## src/rtl/udp_rx_filter_if.sv

```systemverilog
// udp_rx_filter_if: AXI4-Stream byte channel (data, valid, ready, last, user).
// The filter takes the slave view on its input and the master view on its output.
interface udp_rx_filter_if;
  logic [7:0] tdata;
  logic       tvalid;
  logic       tready;
  logic       tlast;
  logic       tuser;

  modport master (
    output tdata,
    output tvalid,
    output tlast,
    output tuser,
    input  tready
  );

  modport slave (
    input  tdata,
    input  tvalid,
    input  tlast,
    input  tuser,
    output tready
  );
endinterface

```

## src/rtl/udp_rx_filter.sv

```systemverilog
// udp_rx_filter: sits between the MAC rx stream and header_skip.
// Buffers the first HEADER_LEN bytes of every frame, checks ethertype IPv4,
// version/IHL 0x45, protocol UDP and the UDP destination port, then either
// replays the header and passes the payload through, or swallows the frame.
// Optional build macro MAC_FILTER_EN: additionally require the destination
// MAC (bytes 0-5) to be LOCAL_MAC or broadcast.
module udp_rx_filter #(
  parameter int          HEADER_LEN = 42,
  parameter logic [15:0] UDP_PORT   = 16'd26400,
  parameter logic [47:0] LOCAL_MAC  = 48'h02_00_00_00_00_01
) (
  input  logic            clk,
  input  logic            rst,
  udp_rx_filter_if.slave  s_axis,
  udp_rx_filter_if.master m_axis,
  output logic [31:0]     stat_accepted,
  output logic [31:0]     stat_dropped,
  output logic            drop_pulse
);

  // Byte counter covers 0..HEADER_LEN-1; replay index also needs HEADER_LEN
  // to mark "every header byte has been handed to the output register".
  localparam int               CNT_W    = $clog2(HEADER_LEN);
  localparam int               IDX_W    = $clog2(HEADER_LEN + 1);
  localparam logic [CNT_W-1:0] LAST_CNT = CNT_W'(HEADER_LEN - 1);
  localparam logic [IDX_W-1:0] IDX_END  = IDX_W'(HEADER_LEN);
  localparam logic [IDX_W-1:0] IDX_LAST = IDX_W'(HEADER_LEN - 1);

  typedef enum logic [1:0] {
    S_HDR,
    S_REPLAY,
    S_PASS,
    S_DROP
  } state_t;

  state_t r_state;
  state_t w_state_next;

  // Header store: written while collecting, read one byte at a time on replay.
  logic [7:0]       r_hdr_buf [HEADER_LEN];

  logic [CNT_W-1:0] r_cnt;
  logic             r_match;
  logic             r_last_seen;
  logic             r_last_user;
  logic [IDX_W-1:0] r_rd_idx;
  logic [7:0]       r_out_data;
  logic             r_out_valid;
  logic             r_out_last;
  logic             r_out_user;
  logic [31:0]      r_stat_acc;
  logic [31:0]      r_stat_drop;
  logic             r_drop_pulse;

  logic             w_hdr_acc;
  logic             w_hdr_last_byte;
  logic             w_field_ok;
  logic             w_mac_ok;
  logic             w_match_final;
  logic             w_out_xfer;
  logic             w_go_replay;
  logic             w_drop_evt;
  logic             w_accept_evt;
  logic             w_rd_en;
  logic [CNT_W-1:0] w_rd_addr;

  assign w_hdr_acc       = (r_state == S_HDR) && s_axis.tvalid && !rst;
  assign w_hdr_last_byte = (r_cnt == LAST_CNT);
  assign w_out_xfer      = r_out_valid && m_axis.tready;
  assign w_match_final   = r_match && w_field_ok && w_mac_ok;

  // Per-byte field check for the byte currently being accepted.
  always_comb begin
    w_field_ok = 1'b1;
    case (r_cnt)
      CNT_W'(12): w_field_ok = (s_axis.tdata == 8'h08);
      CNT_W'(13): w_field_ok = (s_axis.tdata == 8'h00);
      CNT_W'(14): w_field_ok = (s_axis.tdata == 8'h45);
      CNT_W'(23): w_field_ok = (s_axis.tdata == 8'h11);
      CNT_W'(36): w_field_ok = (s_axis.tdata == UDP_PORT[15:8]);
      CNT_W'(37): w_field_ok = (s_axis.tdata == UDP_PORT[7:0]);
      default:    w_field_ok = 1'b1;
    endcase
  end

`ifdef MAC_FILTER_EN
  logic [5:0] w_local_hit;
  logic       w_mac_byte;
  logic       w_local_ok;
  logic       w_bcast_ok;
  logic       r_mac_local;
  logic       r_mac_bcast;

  for (genvar gi = 0; gi < 6; gi++) begin : g_mac_cmp
    assign w_local_hit[gi] = (r_cnt == CNT_W'(gi)) &&
                             (s_axis.tdata == LOCAL_MAC[47-8*gi -: 8]);
  end

  assign w_mac_byte = (r_cnt < CNT_W'(6));
  assign w_local_ok = !w_mac_byte || (|w_local_hit);
  assign w_bcast_ok = !w_mac_byte || (s_axis.tdata == 8'hFF);

  // Track "all dst bytes so far equal LOCAL_MAC" and "all equal FF" separately.
  always_ff @(posedge clk) begin
    if (rst) begin
      r_mac_local <= 1'b0;
      r_mac_bcast <= 1'b0;
    end else if (w_hdr_acc) begin
      if (r_cnt == '0) begin
        r_mac_local <= w_local_ok;
        r_mac_bcast <= w_bcast_ok;
      end else begin
        r_mac_local <= r_mac_local & w_local_ok;
        r_mac_bcast <= r_mac_bcast & w_bcast_ok;
      end
    end
  end

  assign w_mac_ok = r_mac_local | r_mac_bcast;
`else
  // Destination MAC is ignored in this build; LOCAL_MAC folds to a constant
  // that nothing consumes.
  logic w_unused_local_mac;
  assign w_unused_local_mac = ^LOCAL_MAC;
  assign w_mac_ok           = 1'b1;
`endif

  // Next-state, handshake and output steering.
  always_comb begin
    w_state_next  = r_state;
    w_go_replay   = 1'b0;
    w_drop_evt    = 1'b0;
    w_accept_evt  = 1'b0;
    w_rd_en       = 1'b0;
    w_rd_addr     = '0;
    s_axis.tready = 1'b0;
    m_axis.tdata  = r_out_data;
    m_axis.tvalid = r_out_valid;
    m_axis.tlast  = r_out_last;
    m_axis.tuser  = r_out_user;
    case (r_state)
      S_HDR: begin
        s_axis.tready = !rst;
        if (w_hdr_acc) begin
          if (w_hdr_last_byte) begin
            if (w_match_final) begin
              w_state_next = S_REPLAY;
              w_go_replay  = 1'b1;
              w_rd_en      = 1'b1;
              w_rd_addr    = '0;
            end else begin
              w_drop_evt   = 1'b1;
              w_state_next = s_axis.tlast ? S_HDR : S_DROP;
            end
          end else if (s_axis.tlast) begin
            // Runt: frame ended before the decision point.
            w_drop_evt = 1'b1;
          end
        end
      end
      S_REPLAY: begin
        if (w_out_xfer) begin
          if (r_rd_idx == IDX_END) begin
            w_accept_evt = 1'b1;
            w_state_next = r_last_seen ? S_HDR : S_PASS;
          end else begin
            w_rd_en   = 1'b1;
            w_rd_addr = r_rd_idx[CNT_W-1:0];
          end
        end
      end
      S_PASS: begin
        m_axis.tdata  = s_axis.tdata;
        m_axis.tvalid = s_axis.tvalid;
        m_axis.tlast  = s_axis.tlast;
        m_axis.tuser  = s_axis.tuser;
        s_axis.tready = m_axis.tready && !rst;
        if (s_axis.tvalid && m_axis.tready && s_axis.tlast) begin
          w_state_next = S_HDR;
        end
      end
      S_DROP: begin
        s_axis.tready = !rst;
        if (s_axis.tvalid && s_axis.tlast) begin
          w_state_next = S_HDR;
        end
      end
      default: w_state_next = S_HDR;
    endcase
  end

  // Header capture port of the buffer.
  always_ff @(posedge clk) begin
    if (w_hdr_acc) begin
      r_hdr_buf[r_cnt] <= s_axis.tdata;
    end
  end

  // Registered read port doubles as the replay output data register; it only
  // advances on a transfer so data holds steady under backpressure.
  always_ff @(posedge clk) begin
    if (w_rd_en) begin
      r_out_data <= r_hdr_buf[w_rd_addr];
    end
  end

  // State register, header bookkeeping, replay sequencing and statistics.
  always_ff @(posedge clk) begin
    if (rst) begin
      r_state      <= S_HDR;
      r_cnt        <= '0;
      r_match      <= 1'b0;
      r_last_seen  <= 1'b0;
      r_last_user  <= 1'b0;
      r_rd_idx     <= '0;
      r_out_valid  <= 1'b0;
      r_out_last   <= 1'b0;
      r_out_user   <= 1'b0;
      r_stat_acc   <= '0;
      r_stat_drop  <= '0;
      r_drop_pulse <= 1'b0;
    end else begin
      r_state <= w_state_next;

      if (w_hdr_acc) begin
        r_cnt   <= (w_hdr_last_byte || s_axis.tlast) ? '0 : r_cnt + 1'b1;
        r_match <= (r_cnt == '0) ? w_field_ok : (r_match & w_field_ok);
      end

      if (w_go_replay) begin
        r_last_seen <= s_axis.tlast;
        r_last_user <= s_axis.tuser;
        r_rd_idx    <= IDX_W'(1);
        r_out_valid <= 1'b1;
        r_out_last  <= 1'b0;
        r_out_user  <= 1'b0;
      end else if (w_out_xfer) begin
        if (r_rd_idx == IDX_END) begin
          r_out_valid <= 1'b0;
          r_out_last  <= 1'b0;
          r_out_user  <= 1'b0;
        end else begin
          r_rd_idx   <= r_rd_idx + 1'b1;
          r_out_last <= (r_rd_idx == IDX_LAST) && r_last_seen;
          r_out_user <= (r_rd_idx == IDX_LAST) && r_last_seen && r_last_user;
        end
      end

      if (w_accept_evt) begin
        r_stat_acc <= r_stat_acc + 32'd1;
      end
      if (w_drop_evt) begin
        r_stat_drop <= r_stat_drop + 32'd1;
      end
      r_drop_pulse <= w_drop_evt;
    end
  end

  assign stat_accepted = r_stat_acc;
  assign stat_dropped  = r_stat_drop;
  assign drop_pulse    = r_drop_pulse;

endmodule

```

## src/flat_wrapper.sv

```systemverilog
// flat-port wrapper written by rule: the top's interface ports become plain ports
module udp_rx_filter_flat 
#(
  parameter int          HEADER_LEN = 42,
  parameter logic [15:0] UDP_PORT   = 16'd26400,
  parameter logic [47:0] LOCAL_MAC  = 48'h02_00_00_00_00_01
)
  (clk, rst, stat_accepted, stat_dropped, drop_pulse, s_axis_tdata, s_axis_tvalid, s_axis_tlast, s_axis_tuser, s_axis_tready, m_axis_tdata, m_axis_tvalid, m_axis_tlast, m_axis_tuser, m_axis_tready);
  udp_rx_filter_if s_axis_i ();
  udp_rx_filter_if m_axis_i ();
  input  logic clk;
  input  logic rst;
  output logic [31:0] stat_accepted;
  output logic [31:0] stat_dropped;
  output logic drop_pulse;
  input wire logic [$bits(s_axis_i.tdata)-1:0] s_axis_tdata;
  input wire logic [$bits(s_axis_i.tvalid)-1:0] s_axis_tvalid;
  input wire logic [$bits(s_axis_i.tlast)-1:0] s_axis_tlast;
  input wire logic [$bits(s_axis_i.tuser)-1:0] s_axis_tuser;
  output wire logic [$bits(s_axis_i.tready)-1:0] s_axis_tready;
  output wire logic [$bits(m_axis_i.tdata)-1:0] m_axis_tdata;
  output wire logic [$bits(m_axis_i.tvalid)-1:0] m_axis_tvalid;
  output wire logic [$bits(m_axis_i.tlast)-1:0] m_axis_tlast;
  output wire logic [$bits(m_axis_i.tuser)-1:0] m_axis_tuser;
  input wire logic [$bits(m_axis_i.tready)-1:0] m_axis_tready;
  assign s_axis_i.tdata = s_axis_tdata;
  assign s_axis_i.tvalid = s_axis_tvalid;
  assign s_axis_i.tlast = s_axis_tlast;
  assign s_axis_i.tuser = s_axis_tuser;
  assign s_axis_tready = s_axis_i.tready;
  assign m_axis_tdata = m_axis_i.tdata;
  assign m_axis_tvalid = m_axis_i.tvalid;
  assign m_axis_tlast = m_axis_i.tlast;
  assign m_axis_tuser = m_axis_i.tuser;
  assign m_axis_i.tready = m_axis_tready;
  udp_rx_filter #(.HEADER_LEN(HEADER_LEN), .UDP_PORT(UDP_PORT), .LOCAL_MAC(LOCAL_MAC)) u_core (.clk(clk), .rst(rst), .s_axis(s_axis_i), .m_axis(m_axis_i), .stat_accepted(stat_accepted), .stat_dropped(stat_dropped), .drop_pulse(drop_pulse));
endmodule
```

## config.mk

```make
export PLATFORM = ihp-sg13g2
export DESIGN_NAME = udp_rx_filter_flat
export DESIGN_NICKNAME = d
export VERILOG_FILES = /design/src/rtl/udp_rx_filter_if.sv /design/src/rtl/udp_rx_filter.sv /design/src/flat_wrapper.sv
export SDC_FILE = /design/constraint.sdc
export NUM_CORES = 1
export LEC_CHECK = 0
export CORE_AREA = 25 25 346 429
export DETAILED_ROUTE_END_ITERATION = 6
export DIE_AREA = 0 0 371 454
export DONT_BUFFER_PORTS = 1
export GPL_TIMING_DRIVEN = 0
export HOLD_SLACK_MARGIN = 0.15
export PLACE_DENSITY = 0.57
export SETUP_SLACK_MARGIN = 0.5
export SLEW_MARGIN = 20
export SYNTH_ARGS = -nofsm -noshare
export SYNTH_HDL_FRONTEND = slang
export SYNTH_SLANG_ARGS = --single-unit
export TNS_END_PERCENT = 30
```

## constraint.sdc

```tcl
create_clock -name clk -period 1.5 [get_ports clk]
set_input_delay 0.075 -clock clk [delete_from_list [all_inputs] [get_ports clk]]
set_output_delay 0.075 -clock clk [all_outputs]
set_load 0.01 [all_outputs]
```

==> results of run 1 <==
-- power groups by stage --
stage	clock network, mW	registers [mW]	logic, mW
final	9.86	15.8	0.749
after global routing	10.3	15.8	0.830
after CTS	9.93	15.8	0.713
after detailed placement	0	15.9	0.660
after global placement	0	15.9	0.600
after floorplan	0	15.9	0.449
-- placed cells by master (no fill, tap or decap), types with 40 or more instances in the layout --
| master | synthesis | routed |
|---|---|---|
| dfrbpq_1 | 429 | 429 |
| tiehi | 1 | 429 |
| mux2_1 | 374 | 368 |
| buf_1 | 163 | 215 |
| nor2_1 | 132 | 114 |
| buf_8 | 3 | 99 |
| nand2_1 | 123 | 83 |
| buf_16 | 0 | 82 |
| buf_2 | 25 | 73 |
| mux4_1 | 62 | 62 |
| nand3_1 | 55 | 55 |
| o21ai_1 | 53 | 53 |
| nand2_2 | 0 | 40 |
-- synth_stat cells, types with 3 or more instances --
| cell | count | area, µm² |
|---|---|---|
| dfrbpq_1 | 429 | 21000 |
| mux2_1 | 374 | 6790 |
| buf_1 | 163 | 1180 |
| nor2_1 | 132 | 958 |
| nand2_1 | 123 | 893 |
| mux4_1 | 62 | 2360 |
| nand3_1 | 55 | 499 |
| o21ai_1 | 53 | 481 |
| nor3_1 | 49 | 445 |
| xnor2_1 | 39 | 566 |
| xor2_1 | 34 | 494 |
| inv_1 | 31 | 169 |
| nand4_1 | 28 | 305 |
| a21oi_1 | 27 | 245 |
| buf_2 | 25 | 227 |
| nor4_1 | 18 | 196 |
| nand2b_1 | 17 | 154 |
| nor2b_1 | 15 | 136 |
| and2_1 | 12 | 109 |
| buf_4 | 12 | 174 |
| a22oi_1 | 10 | 108 |
| or2_1 | 10 | 90.7 |
| and3_1 | 9 | 114 |
| and4_1 | 9 | 131 |
| a221oi_1 | 6 | 87.1 |
| nand3b_1 | 6 | 76.2 |
| buf_8 | 3 | 70.8 |
| or3_1 | 3 | 38.1 |
| or4_1 | 3 | 43.5 |
-- path summary, 6_finish.rpt --
path | to | depth (start not counted) | slack, ps | start
worst max-delay path | u_core.stat_dropped[31] | 16 | -500 | u_core.r_state[0]
worst min-delay path | u_core.drop_pulse | 4 | 240 | s_axis_tlast
worst min register to register | u_core.r_out_data[5] | 2 | 290 | u_core.r_out_data[5]
worst max register to register | u_core.stat_dropped[31] | 16 | -500 | u_core.r_state[0]
-- sequential cells by signal (all words and copies together), names as in the netlist --
register	count
u_core.r_state	2
u_core.drop_pulse	1
u_core.r_out_data	8
u_core.r_last_user	1
u_core.r_last_seen	1
u_core.r_rd_idx	6
u_core.r_match	1
u_core.r_out_valid	1
u_core.r_out_last	1
u_core.r_hdr_buf	336
u_core.r_cnt	6
u_core.r_out_user	1
u_core.stat_accepted	32
u_core.stat_dropped	32
-- through the flow --
step / setup WS, ps / instances / instance area, µm² / hold WS [ps] / setup TNS [ps]
floorplan: -97.6 / 2195 / 42100 / 222 / -1050
global route: -674 / 2503 / 49300 / 129 / -149440
detailed placement: -1770 / 2296 / 42800 / 247 / -154030
finish: -503 / 2503 / 49300 / 236 / -98570
global placement: -914 / 2195 / 42100 / 258 / -72010
CTS: -551 / 2450 / 48300 / 147 / -108620
-- layout make-up --
| class | instances | area (µm²) |
|---|---|---|
| clock buffer | 66 | 2970 |
| fill | 7690 | 79000 |
| sequential | 429 | 21000 |
| buffer | 203 | 2840 |
| timing repair buffer | 242 | 3100 |
| multi-input combinational | 1103 | 16100 |
| tie | 429 | 3110 |
| inverter | 31 | 172 |
-- worst min-delay path, stage by stage --
cell and delay, ps:
buf_1 80, mux2_1 160, and2_1 90, buf_1 90
-- kinds of logic (layout without fill, tap and decap cells) --
kind of cell | after synthesis | in the layout | synth area share (%)
AND/OR/NAND/NOR | 496 | 496 | 11.2
multiplexers | 436 | 436 | 23.9
flip-flops | 429 | 429 | 54.9
buffers and inverters | 234 | 542 | 4.76
AO/OA/AOI/OAI | 98 | 98 | 2.47
XOR/XNOR | 73 | 73 | 2.77
other | 1 | 429 | 0.0189
-- layer usage --
metal	track usage (%)	part of all wire [%]	up-vias
Metal1	-	-	7617
Metal4	0.396	4.0	10
Metal5	0	0.035	-
Metal3	10.6	40	368
Metal2	18.7	56	7093
-- what timing repair did --
action / CTS / global route
setup buffers: 77 / 50
resized for setup: 288 / 101
setup endpoints to repair: 440 / 441
hold endpoints to repair: 18 / 5
pin swaps: 50 / 32
hold buffers: 11 / 3
==> flow_summary.yaml, run 1 <==
floorplanning:
  start_util_pct: 29.9
  core-area_um2: 128000
  nWellTaps: 0
  die_y_um: 454
  die_area_um2: 168000
  pin_count: 91
  die_w_um: 371
  rows: 106
critical_path:
  crit_buf_inv: 8
  crit_arrival_ps: 2190
  cpMostUsedCell: "buf_8"
  timing.critical_path.cells: "buf_8 -> buf_16 -> buf_2 -> buf_8 -> nor2_2 -> nand2_2 -> buf_8 -> buf_4 -> nor2_2 -> buf_1 -> nand4_1 -> buf_2 -> nor4_2 -> nand4_1 -> xor2_1 -> nor2_1"
  required_ps: 1690
  crit_path_start_kind: "flip-flop"
  cp_top_family: "simple AND/OR/NAND/NOR gates"
  path_max_fanout: 6
  cpPeakStageDelay_ps: 240
  slowest_stage: "nor4_2"
  end_kind: "flip-flop"
  path_class: "reg2reg"
timing:
  period_needed_ps: 2000
  fin_ws_ps: -503
  slew_headroom_pct: 77.7
  finalHoldViolations: 0
  clock.fmax_mhz: 499
  final.period_utilization_pct: 134
  finalSetupViolations: 416
  drv_fanout: 0
  skew_ps: 24.8
  rsz0062_at_grt: "true"
  timing.final.max_slew_violations: 0
  worstMarginPinSlew_ps: 560
logic_synthesis:
  synth_ff_type: "dfrbpq_1"
  synth_cell_type_count: 35
  netlist_area_um2: 38300
  ys_seq_area_share_pct: 54.9
  netlist_instances: 1767
  syn_area_per_cell_um2: 21.7
  yosys_warnings: 1
  ys_seq_elements: 429
clock_tree:
  clkTransAtPathRegs_ps: 30
  numClockSinks: 429
  clk_path_buf_depth: 3
  tritoncts: "done"
  clock_latency_ps: 310
  cts_made_buffers: 63
  cts-root-buf: "buf_16"
  htreeDepth: 3
grt:
  antenna_found_initial: 3
  grt-ovfl-total: 0
  grt_pass1_wl_um: 134000
  grt_pass1_vias: 15600
  grt_max_degree: 9
  track_usage_pct: 7.22
route:
  wl_per_cell_um: 37.9
  post-route-drc-count: 0
  final_antenna_net_count: 0
  vias: 15100
  post_drt_via_cell_ratio: 6.03
  first_pass_iters: 5
  wl_um: 94900
  drt_iter0_markers: 917
  dr_wl_metal3_um: 38400
  wl_metal2_um: 52700
  route.metal4.wl_um: 3750
power_and_ir_drop:
  peakVddDrop_uv: 8830
  power.share.sequential_pct: 59.8
  leakagePower_nw: 5290
  finalPower_mw: 26.4
  power_density_nw_per_um2: 535
  power_frac_clock_pct: 37.4
  p_int_mw: 22.3
  p_sw_share_pct: 15.3
  p_switching_mw: 4.03
  power_frac_comb_pct: 2.8
flow_run:
  max_cap_violations: 0
placement:
  place_hpwl_um: 72000
  gp_congestion: 0.499
  port_buffers: 0
cells_and_area:
  area_delta_synth_final_pct: 28.6
  fin_util_pct: 38.4
  layout.nets: 2516
  diodes: 0
  drive_above_1_share_pct: 16.2
worst_hold_path:
  hold_class: "in2reg"
status:
  status: "finished with violations"
  violations: "setup timing"
No activity file was read; power rests on OpenSTA's default activity.
==> run 2: changes to the inputs <==
- ABC_AREA: default -> 1
- CORE_AREA: 25 25 346 429 -> 25 25 347 430
- DIE_AREA: 0 0 371 454 -> 0 0 372 455
==> flow_summary.yaml, run 2 <==
power_and_ir_drop:
  finalPower_mw: 26.8
  leakagePower_nw: 5030
  power_frac_comb_pct: 3.9
  p_switching_mw: 4.30
  power_frac_clock_pct: 36.9
  peakVddDrop_uv: 10100
  p_int_mw: 22.5
  p_sw_share_pct: 16.1
  power.share.sequential_pct: 59.2
  power_density_nw_per_um2: 505
critical_path:
  path_class: "reg2reg"
  path_max_fanout: 3
  crit_arrival_ps: 2660
  crit_path_start_kind: "flip-flop"
  cp_top_family: "buffers and inverters"
  end_kind: "flip-flop"
  cpPeakStageDelay_ps: 190
  crit_buf_inv: 25
  cpMostUsedCell: "buf_1"
  slowest_stage: "dfrbpq_2"
  timing.rr.start: "u_core.r_rd_idx[3]"
  required_ps: 1670
  ff2ff_path_depth: 29
  r2r-end: "u_core.r_out_user"
  reg2reg_slack_ps: -990
timing:
  fin_ws_ps: -991
  slew_headroom_pct: 82.7
  finalHoldViolations: 0
  tns_ps: -113670
  worstMarginPinSlew_ps: 433
  drv_fanout: 0
  holdWs_ps: 224
  timing.final.max_slew_violations: 0
  skew_ps: 7.41
  clock.fmax_mhz: 401
  rsz0062_at_grt: "true"
  period_needed_ps: 2490
  finalSetupViolations: 379
  final.period_utilization_pct: 166
logic_synthesis:
  syn_area_per_cell_um2: 15.1
  ys_seq_elements: 429
  yosys_warnings: 1
  synth_top_area_share_pct: 54.6
  synth_area_leaders: "dfrbpq_1, o21ai_1, nand2_1"
  yosysTopAreaCell: "dfrbpq_1"
  netlist_instances: 2553
  synth_cell_type_count: 33
  yosysMostFrequentCell: "o21ai_1"
  yosys-top-cells-count: "o21ai_1, nand2_1, dfrbpq_1"
  netlist_area_um2: 38500
  ys_seq_area_share_pct: 54.6
  synth_ff_type: "dfrbpq_1"
flow_run:
  max_cap_violations: 0
cells_and_area:
  final_common_cell: "o21ai_1"
  diodes: 0
  regMostFlops: "u_core.r_hdr_buf"
  final_area_um2: 53000
  post_layout_nonfiller_instances: 3620
  fin_util_pct: 41.2
  area_delta_synth_final_pct: 37.7
  drive_above_1_share_pct: 16.7
  largest_reg_flops: 336
  final_cell_mix: "o21ai_1, buf_1, tiehi"
  layout.nets: 3633
route:
  post-route-drc-count: 0
  wl_um: 116000
  final_antenna_net_count: 0
  vias: 21400
  first_pass_iters: 5
  wl_per_cell_um: 32.0
  drt_iter0_markers: 1555
  post_drt_via_cell_ratio: 5.90
clock_tree:
  cts_made_buffers: 63
  clkTransAtPathRegs_ps: 30
  htreeDepth: 3
  clk_path_buf_depth: 3
  cts-root-buf: "buf_16"
  tritoncts: "done"
  numClockSinks: 429
  clock_latency_ps: 300
floorplanning:
  pin_count: 91
  nWellTaps: 0
  die_area_um2: 169000
  start_util_pct: 29.9
  rows: 106
  die_w_um: 372
  core-area_um2: 129000
  die_y_um: 455
grt:
  grt_pass1_vias: 19800
  grt_pass1_wl_um: 160000
  grt_max_degree: 9
  track_usage_pct: 8.54
  grt-ovfl-total: 0
  antenna_found_initial: 0
status:
  status: "finished with violations"
  violations: "setup timing"
placement:
  dp_slack_ps: -1350
  port_buffers: 0
  dpl.cell_count: 3139
  dpl_cell_area_um2: 43500
  place_hpwl_um: 84500
  gp_congestion: 0.493
worst_hold_path:
  whs_endpoint: "u_core.r_cnt[1]"
  hold_class: "in2reg"
  worstHoldStart: "rst"
  whs_path_depth: 6
-- run 2: cell count changes after synthesis, moves of 24 or more --
cell | before | now
xnor2_1 | 39 | 5
nand2b_1 | 17 | 78
nor3_1 | 49 | 93
buf_2 | 25 | 1
mux2_1 | 374 | 0
nand2_1 | 123 | 445
nand3_1 | 55 | 199
inv_1 | 31 | 223
o21ai_1 | 53 | 485
xor2_1 | 34 | 0
mux4_1 | 62 | 0
buf_1 | 163 | 212
a21oi_1 | 27 | 165
-- run 2: cell type report --
class                      instances  area [µm²]
fill                            7994       75700
sequential                       429       21000
multi-input combinational       1667       15100
timing repair buffer             573        6070
buffer                           223        3240
tie                              429        3110
clock buffer                      66        2970
inverter                         233        1430
-- run 2: routing by layer --
layer	vias up	global-route usage, %	wire length (µm)
Metal1	10400	-	-
Metal2	9875	21.6	58900
Metal3	1022	12.3	45700
Metal4	23	1.21	11000
Metal5	-	0.0121	267
-- run 2: worst reg2reg max path: cells and delay by family, from the launching register on --
| kind | cells | stage delay, ps |
|---|---|---|
| buffers and inverters | 25 | 1630 |
| AO/OA/AOI/OAI | 1 | 80 |
| AND/OR/NAND/NOR | 3 | 440 |
| flip-flops | 1 | 190 |
-- run 2: cell families (layout without fill, tap and decap cells) --
family / count (synthesis) / after routing / share of synthesized area, %
AO/OA/AOI/OAI: 653 / 653 / 15.4
AND/OR/NAND/NOR: 1009 / 1009 / 21.7
XOR/XNOR: 5 / 5 / 0.189
other: 1 / 429 / 0.0189
buffers and inverters: 456 / 1095 / 7.98
flip-flops: 429 / 429 / 54.6
-- run 2: worst max-delay path by stage --
| stage | from | end | slack (ps) | depth (start not counted) |
|---|---|---|---|---|
| global route | u_core.r_rd_idx[3] | u_core.r_out_user | -1160 | 29 |
| detailed placement | u_core.r_rd_idx[5] | u_core.r_out_data[7] | -1350 | 20 |
| finish | u_core.r_rd_idx[3] | u_core.r_out_user | -990 | 29 |
| CTS | u_core.r_cnt[2] | u_core.stat_dropped[31] | -700 | 25 |
| floorplan | u_core.r_cnt[0] | u_core.stat_dropped[31] | -520 | 24 |
| global placement | u_core.r_cnt[0] | u_core.stat_dropped[31] | -1120 | 19 |
-- run 2: power by group through the flow --
stage,combinational [mW],sequential [mW],clock (mW)
after global routing,1.15,15.9,10.3
after floorplan,0.502,15.9,0
after CTS,0.943,15.8,9.91
after detailed placement,0.822,16.0,0
final,1.06,15.8,9.87
after global placement,0.773,16.0,0
-- run 2: what timing repair did --
action	in CTS	in global routing
resized for setup	279	295
setup buffers	294	105
hold endpoints to repair	42	0
hold buffers	16	0
pin swaps	101	97
endpoints found under the setup margin	440	441
==> run 3: changes to the inputs <==
- RECOVER_POWER: default -> 50
==> flow_summary.yaml, run 3 (same netlist as run 2, synthesis figures left out) <==
status:
  status: "finished with violations"
  violations: "setup timing"
timing:
  timing.final.max_slew_violations: 0
  skew_ps: 8.80
  period_needed_ps: 2490
  worstMarginPinSlew_ps: 428
  finalHoldViolations: 0
  fin_ws_ps: -989
  clock.fmax_mhz: 402
  slew_headroom_pct: 82.9
  rsz0062_at_grt: "true"
  finalSetupViolations: 388
  drv_fanout: 0
  final.period_utilization_pct: 166
clock_tree:
  cts_made_buffers: 63
  clk_path_buf_depth: 3
  tritoncts: "done"
  clock_latency_ps: 300
  cts-root-buf: "buf_16"
  htreeDepth: 3
  numClockSinks: 429
  clkTransAtPathRegs_ps: 30
route:
  first_pass_iters: 5
  post-route-drc-count: 0
  final_antenna_net_count: 0
  post_drt_via_cell_ratio: 5.90
  vias: 21400
  wl_um: 116000
  wl_per_cell_um: 32.1
  drt_iter0_markers: 1532
power_and_ir_drop:
  power_frac_clock_pct: 36.9
  leakagePower_nw: 5030
  power_density_nw_per_um2: 505
  p_sw_share_pct: 16.1
  power_frac_comb_pct: 4.0
  power.share.sequential_pct: 59.2
  peakVddDrop_uv: 10100
  p_int_mw: 22.5
  p_switching_mw: 4.30
floorplanning:
  die_y_um: 455
  core-area_um2: 129000
  rows: 106
  start_util_pct: 29.9
  die_area_um2: 169000
  nWellTaps: 0
  pin_count: 91
  die_w_um: 372
critical_path:
  crit_arrival_ps: 2660
  slowest_stage: "dfrbpq_2"
  path_class: "reg2reg"
  path_max_fanout: 3
  required_ps: 1670
  cpPeakStageDelay_ps: 190
  crit_path_start_kind: "flip-flop"
  end_kind: "flip-flop"
  cpMostUsedCell: "buf_1"
  cp_top_family: "buffers and inverters"
  crit_buf_inv: 25
cells_and_area:
  regMostFlops: "u_core.r_hdr_buf"
  diodes: 0
  area_delta_synth_final_pct: 37.7
  drive_above_1_share_pct: 16.6
  final_common_cell: "o21ai_1"
  post_layout_nonfiller_instances: 3620
  largest_reg_flops: 336
  layout.nets: 3633
  final_cell_mix: "o21ai_1, buf_1, tiehi"
flow_run:
  max_cap_violations: 0
placement:
  dp_slack_ps: -1350
  place_hpwl_um: 84500
  gp_congestion: 0.493
  port_buffers: 0
  dpl.cell_count: 3139
grt:
  grt_pass1_wl_um: 160000
  grt_pass1_vias: 19800
  grt_max_degree: 9
  grt-ovfl-total: 0
  antenna_found_initial: 0
  track_usage_pct: 8.54
worst_hold_path:
  hold_class: "in2reg"
==> run 3: changes by cell type in the layout (fill, tap and decap cells not counted) <==
| cell | before | now |
|---|---|---|
| dfrbpq_2 | 12 | 7 |
| dfrbpq_1 | 417 | 422 |
==> run 3: final timing paths <==
kind / startpoint / endpoint / slack, ps / cells after the start
setup / recovery: u_core.r_rd_idx[3] / u_core.r_out_user / -990 / 29
hold / removal: s_axis_tdata[5] / u_core.r_hdr_buf[19][5] / 230 / 4
setup reg to reg: u_core.r_rd_idx[3] / u_core.r_out_user / -990 / 29
hold reg to reg: u_core.r_hdr_buf[4][3] / u_core.r_hdr_buf[4][3] / 280 / 2
==> run 3: layout make-up <==
class	instances	area (µm²)
plain buffers	223	3240
clock buffers	66	2970
fillers	7993	75700
inverters	233	1430
multi-input cells	1667	15100
flip-flops and latches	429	21000
tie cells	429	3110
repair buffers	573	6070
==> run 3: worst register-to-register path, delay by kind of cell, from the launching register on <==
| family | cells | stage delay [ps] |
|---|---|---|
| AOI/OAI and AO/OA | 1 | 80 |
| buffers and inverters | 25 | 1640 |
| DFF | 1 | 190 |
| and+or+nand+nor | 3 | 440 |
==> run 3: repair_timing <==
action,4_1_cts,5_1_grt
pin swaps,101,97
setup buffers,294,105
gates resized for setup,279,295
gates cloned,0,0
endpoints found under the hold margin,42,0
endpoints found under the setup margin,440,441
hold buffers,16,0
==> run 3: stage by stage <==
stage	area [µm²]	util [%]	TNS [ps]	total power, mW	hold slack [ps]
6_report	53000	41.2	-116590	26.8	226
3_3_place_gp	42400	32.9	-120440	16.7	208
5_1_grt	53000	41.2	-163780	27.3	176
2_1_floorplan	42400	-	-8430	16.5	189
4_1_cts	50400	39.2	-108100	26.7	156
3_5_place_dp	43500	33.8	-173000	16.8	211
==> run 3: power groups by stage <==
stage | combinational [mW] | sequential, mW | clock [mW]
after floorplan | 0.502 | 15.9 | 0
after global placement | 0.773 | 16.0 | 0
after detailed placement | 0.822 | 16.0 | 0
after CTS | 0.943 | 15.8 | 9.91
after global routing | 1.15 | 15.9 | 10.3
final | 1.06 | 15.8 | 9.87
==> run 3: per-layer routing <==
| layer | GRT usage, % | up-vias | routed length [µm] |
|---|---|---|---|
| Metal1 | - | 10400 | - |
| Metal2 | 21.6 | 9918 | 59400 |
| Metal3 | 12.3 | 975 | 46000 |
| Metal4 | 1.21 | 17 | 10500 |
| Metal5 | 0.0121 | - | 150 |
